[src/rtl/fifo_pkg.sv]
// Shared FIFO helpers: constant log2, count-width sizing and parameter legality.
package fifo_pkg;

    function automatic int unsigned clog2(input int unsigned v);
        int unsigned r;
        r = 0;
        for (int i = 0; i < 32; i++) begin
            if ((64'd1 << i) < 64'(v)) begin
                r = i + 1;
            end
        end
        return r;
    endfunction

    // Occupancy must represent 0..DEPTH inclusive, hence one extra bit.
    function automatic int unsigned cnt_w(input int unsigned depth);
        return clog2(depth) + 1;
    endfunction

    function automatic bit fifo_params_ok(input int unsigned depth,
                                          input int unsigned af_lvl,
                                          input int unsigned ae_lvl);
        return (depth >= 2) && ((depth & (depth - 1)) == 0) &&
               (af_lvl >= 1) && (af_lvl <= depth) && (ae_lvl <= depth - 1);
    endfunction

endpackage

[src/rtl/fifo_ptr.sv]
// Wrapping FIFO pointer with async reset; clear takes priority over increment.
module fifo_ptr #(
    parameter int unsigned W = 4
) (
    input  logic         clk,
    input  logic         reset,
    input  logic         inc_i,
    input  logic         clr_i,
    output logic [W-1:0] ptr_o
);

    logic [W-1:0] ptr_d, ptr_q;

    always_comb begin
        ptr_d = ptr_q;
        if (clr_i) begin
            ptr_d = '0;
        end else if (inc_i) begin
            ptr_d = ptr_q + W'(1);
        end
    end

    always_ff @(posedge clk or posedge reset) begin
        if (reset) begin
            ptr_q <= '0;
        end else begin
            ptr_q <= ptr_d;
        end
    end

    assign ptr_o = ptr_q;

endmodule

[src/rtl/sync_fifo_param.sv]
// Parametrised single-clock FIFO with occupancy, almost flags, flush and sticky errors.
module sync_fifo_param
    import fifo_pkg::*;
#(
    parameter int unsigned DATA_W = 8,
    parameter int unsigned DEPTH  = 8,
    parameter int unsigned AF_LVL = 6,
    parameter int unsigned AE_LVL = 2
) (
    input  logic                     clk,
    input  logic                     reset,
    input  logic [DATA_W-1:0]        io_din,
    input  logic                     io_push,
    input  logic                     io_pop,
    input  logic                     io_flush,
    output logic [DATA_W-1:0]        io_dout,
    output logic                     io_empty,
    output logic                     io_full,
    output logic                     io_almost_full,
    output logic                     io_almost_empty,
    output logic [cnt_w(DEPTH)-1:0]  io_count,
    output logic                     io_overflow,
    output logic                     io_underflow
);

    localparam int unsigned ADDR_W = clog2(DEPTH);
    localparam int unsigned CNT_W  = cnt_w(DEPTH);

    if (!fifo_params_ok(DEPTH, AF_LVL, AE_LVL)) begin : g_param_check
        $error("sync_fifo_param: illegal DEPTH/AF_LVL/AE_LVL combination");
    end

    logic [ADDR_W:0]     wr_ptr, rd_ptr;
    logic [ADDR_W-1:0]   wr_idx, rd_idx;
    logic                push_ok, pop_ok;
    logic                overflow_d, overflow_q;
    logic                underflow_d, underflow_q;
    logic [DATA_W-1:0]   mem_q [DEPTH];

    assign wr_idx = wr_ptr[ADDR_W-1:0];
    assign rd_idx = rd_ptr[ADDR_W-1:0];

    assign io_empty = (wr_ptr == rd_ptr);
    assign io_full  = (wr_ptr[ADDR_W] != rd_ptr[ADDR_W]) && (wr_idx == rd_idx);
    assign io_count = wr_ptr - rd_ptr;

    assign io_almost_full  = (io_count >= CNT_W'(AF_LVL));
    assign io_almost_empty = (io_count <= CNT_W'(AE_LVL));

    // A pop frees the head slot, so a push may proceed while full in the same cycle.
    assign pop_ok  = io_pop & ~io_flush & ~io_empty;
    assign push_ok = io_push & ~io_flush & (~io_full | pop_ok);

    fifo_ptr #(
        .W (ADDR_W + 1)
    ) u_wr_ptr (
        .clk   (clk),
        .reset (reset),
        .inc_i (push_ok),
        .clr_i (io_flush),
        .ptr_o (wr_ptr)
    );

    fifo_ptr #(
        .W (ADDR_W + 1)
    ) u_rd_ptr (
        .clk   (clk),
        .reset (reset),
        .inc_i (pop_ok),
        .clr_i (io_flush),
        .ptr_o (rd_ptr)
    );

    always_comb begin
        overflow_d  = overflow_q | (io_push & ~push_ok);
        underflow_d = underflow_q | (io_pop & ~pop_ok);
        if (io_flush) begin
            overflow_d  = 1'b0;
            underflow_d = 1'b0;
        end
    end

    always_ff @(posedge clk or posedge reset) begin
        if (reset) begin
            overflow_q  <= 1'b0;
            underflow_q <= 1'b0;
        end else begin
            overflow_q  <= overflow_d;
            underflow_q <= underflow_d;
        end
    end

    // Storage is deliberately not reset.
    always_ff @(posedge clk) begin
        if (push_ok) begin
            mem_q[wr_idx] <= io_din;
        end
    end

    assign io_dout      = mem_q[rd_idx];
    assign io_overflow  = overflow_q;
    assign io_underflow = underflow_q;

endmodule

[config.mk]
export PLATFORM = ihp-sg13g2
export DESIGN_NAME = sync_fifo_param
export DESIGN_NICKNAME = d
export VERILOG_FILES = /design/src/rtl/fifo_pkg.sv /design/src/rtl/fifo_ptr.sv /design/src/rtl/sync_fifo_param.sv
export SDC_FILE = /design/constraint.sdc
export NUM_CORES = 1
export LEC_CHECK = 0
export ABC_AREA = 0
export BUFFER_PORTS_ARGS = -buffer_cell sg13g2_buf_4
export CAP_MARGIN = 20
export CELL_PAD_IN_SITES_DETAIL_PLACEMENT = 1
export CELL_PAD_IN_SITES_GLOBAL_PLACEMENT = 1
export CORE_MARGIN = 24
export CORE_UTILIZATION = 46
export DETAILED_ROUTE_END_ITERATION = 12
export MAX_ROUTING_LAYER = Metal4
export PLACE_DENSITY = 0.85
export SYNTH_ARGS = -nofsm -noshare
export SYNTH_HDL_FRONTEND = slang
export SYNTH_SLANG_ARGS = --single-unit
[constraint.sdc]
create_clock -name clk -period 1.2 [get_ports clk]
set_clock_uncertainty 0.1 [all_clocks]
set_input_delay 0.12 -clock clk [delete_from_list [all_inputs] [get_ports clk]]
set_output_delay 0.12 -clock clk [all_outputs]
set_load 0.03 [all_outputs]
==> flow_summary.json, run 1 <==
{
  "synth_sequential_area_ratio_pct": 54.3,
  "post-route-period-util_pct": 138,
  "ir_drop_uv": 7430,
  "port_buffers": 30,
  "metal2_length_um": 10700,
  "cts_htree_levels": 4,
  "area_growth_pct": 46.8,
  "fmax_ghz": 0.606,
  "die_y_um": 168,
  "cp-start-kind": "flip-flop",
  "cp_common_cell": "a21oi_1",
  "cp-end-kind": "primary output",
  "rows": 31,
  "min_period_ps": 1650,
  "clk_path_buf_depth": 2,
  "crit_slowest_cell": "dfrbpq_2",
  "rsz0062_at_grt": "true",
  "pwr-share-comb_pct": 22.7,
  "clk_pin_slew_ps": 40,
  "fin_util_pct": 69.4,
  "synth_common_cells": "74 x dfrbpq_1, 72 x mux2_1, 19 x nor2_1",
  "worstPathArrival_ps": 1430,
  "critical_path_depth": 7,
  "relSlewSlack_pct": 90.9,
  "synth_area_leader_cell": "dfrbpq_1",
  "ys_ff_latch": 74,
  "p_total_mw": 7.45,
  "insertedDiodeCount": 0,
  "power.density_mw_per_mm2": 760,
  "cts_root_buf": "buf_4",
  "drive_gt1_share_pct": 30.7,
  "cp_top_family": "compound AO/OA/AOI/OAI gates",
  "yosys.cell_types.count": 34,
  "placed_cell_area_mm2": 0.00805,
  "synth_top_area_share_pct": 54.3,
  "initial_core_util_pct": 47.3,
  "die-area_mm2": 0.0284,
  "vias": 3128,
  "die_x_um": 168,
  "wl_metal4_um": 776,
  "r2r_cells": 10,
  "drtPass1Iterations": 4,
  "avgSynthCellArea_um2": 24.3,
  "grt_max_degree": 17,
  "nets": 495,
  "finalSetupViolCount": 90,
  "insertion_delay_ps": 330,
  "min-delay-path-class": "in2async",
  "leakage_nw": 311,
  "postRouteAntennaNets": 0,
  "gp_congestion": 0.595,
  "ys_top_cells_by_area": "dfrbpq_1 54%, mux2_1 20%, mux4_1 9.1%, xnor2_1 2.2%, nor2_1 2.1%",
  "core_area_mm2": 0.0141,
  "boundaryPins": 31,
  "tightest_slew_ps": 228,
  "crit_buf_inv": 2,
  "synth_area_mm2": 0.00668,
  "worst_slack_ps": -451,
  "cts_tree": "built",
  "grt_pass1_vias": 3233,
  "ys.flop_type": "dfrbpq_1",
  "grt_pass1_wl_um": 25700,
  "wl_metal3_um": 7300,
  "syn_inst": 275,
  "dpl.hpwl_um": 9360,
  "yosysMostFrequentCell": "dfrbpq_1",
  "p_seq_share_pct": 52.1,
  "grtUsageTotal_pct": 11.4,
  "hold_viol": 0,
  "p_int_mw": 5.81,
  "crit_type": "reg2out",
  "setup_tns_ps": -28240,
  "drt_iter0_drc": 212,
  "swShare_pct": 22.0,
  "drv_cap": 0,
  "cts.sinks": 74,
  "cts_buffers": 17,
  "drv_fanout": 1,
  "wl_per_cell_um": 37.9,
  "stdcell_area_mm2": 0.00980,
  "taps": 0,
  "antenna_found_initial": 0,
  "cp_max_fo": 4,
  "run_status": "complete, but fails checks",
  "cp_cell_sequence": "nor2b_2 -> buf_8 -> nor3_1 -> a21oi_1 -> a21oi_1 -> a221oi_1 -> buf_4",
  "drv_slew": 0,
  "ys_warn_count": 1,
  "routed_wl_um": 18800,
  "power_switching_mw": 1.63,
  "viasPerCell": 6.32,
  "slowest_delay_ps": 190,
  "clkPwrFrac_pct": 25.2,
  "drc": 0,
  "violations": "fanout limit, setup timing",
  "overflow": 0,
  "cp.required_ps": 980
}
-- flip-flops by register name, indices dropped and copies added (netlist names) --
name            cells
mem_q              64
u_rd_ptr.ptr_o      4
u_wr_ptr.ptr_o      4
io_overflow         1
io_underflow        1
-- path summary, 6_finish.rpt --
path                                     end  slack [ps]              start
max                           io_almost_full        -450  u_rd_ptr.ptr_o[0]
min                        u_wr_ptr.ptr_o[0]          50              reset
max reg2reg                u_rd_ptr.ptr_o[3]        -430  u_wr_ptr.ptr_o[0]
min reg2reg                      io_overflow         200        io_overflow
max in group asynchronous  u_rd_ptr.ptr_o[1]         700              reset
min in group clk                 io_overflow         200        io_overflow
-- cell usage in the layout, fill, tap and decap left out, types with 5 or more instances in the layout --
cell type,n
buf_16,5
nor2_1,10
buf_8,58
xor2_1,5
nand2_1,7
dfrbpq_2,7
dlygate4sd3_1,11
xnor2_1,10
a21oi_2,9
nor2_2,12
buf_2,22
dfrbpq_1,67
o21ai_1,10
mux4_1,16
buf_1,42
buf_4,26
mux2_1,72
inv_1,8
tiehi,64
-- worst reg2reg max path: stages (launching register included) --
cell and delay, ps:
dfrbpq_2 200, buf_1 80, buf_8 80, xor2_1 140, buf_2 140, nor4_2 210, buf_1 140, buf_8 90
nor2_2 30, xnor2_1 130, nor2_1 140
-- power groups by stage --
stage               logic, mW  registers (mW)  clock network [mW]
global placement         1.20            3.89                   0
floorplan               0.792            3.86                   0
global route             1.78            3.90                2.01
detailed placement       1.23            3.90                   0
finish                   1.69            3.88                1.87
CTS                      1.51            3.86                1.85
-- cell type report --
class / instances / area [um^2]
tie: 64 / 464
multi-input combinational: 184 / 2990
sequential: 74 / 3640
fill: 781 / 4320
timing repair buffer: 138 / 2200
inverter: 3 / 18.1
clock buffer: 26 / 457
clock inverter: 6 / 32.7
-- routing by layer --
metal	up-vias	global-route usage [%]	part of all wire [%]
Metal1	1440	-	-
Metal2	1592	22.4	57
Metal3	96	11.7	39
Metal4	0	0.0949	4.1
Metal5	-	-	0
-- stage by stage --
step | setup slack [ps] | std cells | hold slack (ps)
2_1_floorplan | -198 | 338 | 140
3_3_place_gp | -54.4 | 413 | 179
3_5_place_dp | -122 | 413 | 181
4_1_cts | -351 | 487 | 17.3
5_1_grt | -548 | 495 | 42.9
6_report | -451 | 495 | 50.8
-- timing repair --
action,CTS,global route
resized for setup,74,41
setup buffers,36,20
hold buffers,11,0
endpoints found under the setup margin,86,90
pin swaps,24,23
hold endpoints to repair,71,0
-- cells by family after synthesis --
family                 after synthesis  synth area share, %
flip-flops                          74                 54.3
AND/OR/NAND/NOR                     56                 7.66
AO/OA/AOI/OAI                       25                 3.80
other                                1                0.109
multiplexers                        88                 28.7
XOR/XNOR                            15                 3.26
buffers and inverters               16                 2.17
No activity file was read; power rests on OpenSTA's default activity.
==> run 2: changes to the inputs <==
--- a/config.mk
+++ b/config.mk
@@ -7,9 +7,9 @@
 export LEC_CHECK = 0
 export ABC_AREA = 0
 export BUFFER_PORTS_ARGS = -buffer_cell sg13g2_buf_4
-export CAP_MARGIN = 20
 export CELL_PAD_IN_SITES_DETAIL_PLACEMENT = 1
 export CELL_PAD_IN_SITES_GLOBAL_PLACEMENT = 1
+export CORE_ASPECT_RATIO = 1.75
 export CORE_MARGIN = 24
 export CORE_UTILIZATION = 46
 export DETAILED_ROUTE_END_ITERATION = 12
==> run 2 against run 1 <==
The flow still finishes with violations (fanout limit, setup timing). Sequential power barely moved. Highest routed layer unchanged. First-iteration DRC count decreased by 19%. Combinational power is 4% higher. Critical path depth is the same. Critical endpoint is now io_almost_empty.
==> flow_summary.json, run 2 (same netlist as run 1, synthesis figures left out) <==
{
  "run_status": "complete, but fails checks",
  "violations": "fanout limit, setup timing",
  "r2r_cells": 7,
  "p_total_mw": 8.52,
  "clk_pin_slew_ps": 30,
  "routed_wl_um": 18000,
  "cts_tree": "built",
  "drv_fanout": 1,
  "finalSetupViolCount": 90,
  "postRouteAntennaNets": 0,
  "reg2reg_to": "mem_q[5][5]",
  "die_y_um": 207,
  "power.density_mw_per_mm2": 866,
  "cts.sinks": 74,
  "hp-start": "io_overflow",
  "die-area_mm2": 0.0288,
  "insertedDiodeCount": 0,
  "antenna_found_initial": 0,
  "drive_gt1_share_pct": 29.9,
  "boundaryPins": 31,
  "die_x_um": 139,
  "largest_reg_flops": 64,
  "cts_buffers": 17,
  "core_area_mm2": 0.0141,
  "gp_congestion": 0.605,
  "relSlewSlack_pct": 91.3,
  "most-common-layout-cells": "72 x mux2_1, 67 x dfrbpq_1, 64 x tiehi",
  "tightest_slew_ps": 218,
  "taps": 0,
  "ir_drop_uv": 4630,
  "cts_root_buf": "buf_8",
  "drv_slew": 0,
  "cp.required_ps": 980,
  "timing.rr.start": "u_wr_ptr.ptr_o[2]",
  "drtPass1Iterations": 4,
  "r2r_slack_ps": -240,
  "largest_register": "mem_q",
  "vias": 3037,
  "fillers": 745,
  "worstPathArrival_ps": 1340,
  "rows": 41,
  "nets": 488,
  "worst_slack_ps": -364,
  "area_growth_pct": 47.3,
  "clk_path_buf_depth": 2,
  "crit_type": "reg2out",
  "final_common_cell": "mux2_1",
  "cp_max_fo": 7,
  "place_ws_ps": -110,
  "drc": 0,
  "viasPerCell": 6.34,
  "dpl.hpwl_um": 10300,
  "min-delay-path-class": "reg2reg",
  "leakage_nw": 313,
  "port_buffers": 30,
  "cp-end-kind": "primary output",
  "overflow": 0,
  "wl_metal4_um": 1390,
  "grt_max_degree": 17,
  "min_period_ps": 1560,
  "holdPathStages": 2,
  "rsz0062_at_grt": "true",
  "wl_metal3_um": 5890,
  "cp-start-kind": "flip-flop",
  "post-route-period-util_pct": 130,
  "drt_iter0_drc": 171,
  "initial_core_util_pct": 47.5,
  "metal2_length_um": 10700,
  "grtUsageTotal_pct": 11.2,
  "grt_pass1_wl_um": 24500,
  "hold_end": "io_overflow",
  "fmax_ghz": 0.639,
  "drv_cap": 0,
  "hold_viol": 0,
  "setup_tns_ps": -16950,
  "whs_ps": 206,
  "wl_per_cell_um": 37.6,
  "cts_htree_levels": 4,
  "insertion_delay_ps": 300,
  "grt_pass1_vias": 3050
}
## run 2: area by class of cell
class                      count  area, um^2  share of cell area, %
clock buffer                  17         749                   7.62
clock inverter                 6        32.7                  0.332
inverter                       3        16.3                  0.166
multi-input combinational    184        3010                   30.6
sequential                    74        3640                   37.0
tie                           64         464                   4.72
timing repair buffer         131        1920                   19.5
## run 2: worst max-delay path, cell delays in order (launching register included)
cell	delay, ps
dfrbpq_1	200
buf_4	120
buf_8	100
nor2_1	150
nand2_1	90
a21o_1	130
a22oi_1	100
buf_4	150
## run 2: through the flow
step           instance area (um^2)  cells  utilization, %
4_1_cts                        9570    468            68.1
3_3_place_gp                   8030    411            57.1
6_report                       9840    479            70.0
3_5_place_dp                   8030    411            57.1
5_1_grt                        9840    479            70.0
2_1_floorplan                  7180    338               -
## run 2: report_power, final
group	switching [mW]	internal (mW)
Sequential	0.146	3.76
Clock	0.865	2.01
Combinational	0.736	1.01
## run 2: worst max path at each step
| stage | start | end | slack [ps] | cells after the start |
|---|---|---|---|---|
| CTS | u_rd_ptr.ptr_o[0] | io_almost_full | -320 | 7 |
| global route | u_wr_ptr.ptr_o[2] | io_almost_full | -470 | 7 |
| global placement | u_rd_ptr.ptr_o[2] | io_dout[2] | -70 | 5 |
| floorplan | u_wr_ptr.ptr_o[0] | u_rd_ptr.ptr_o[1] | -200 | 5 |
| finish | u_wr_ptr.ptr_o[2] | io_almost_empty | -360 | 7 |
| detailed placement | u_wr_ptr.ptr_o[2] | mem_q[6][0] | -110 | 5 |
## run 2: per-layer routing
layer	up-vias	GRT usage, %	share of wire, %
Metal4	0	0.292	7.7
Metal2	1483	24.2	60
Metal3	132	9.56	33
Metal5	-	-	0
Metal1	1422	-	-
## run 2: timing repair
item                                    CTS  global route
endpoints found under the setup margin   84            90
resized for setup                        60            35
endpoints found under the hold margin    70             0
setup buffers                            23            17
hold buffers                             12             0
pin swaps                                19            23
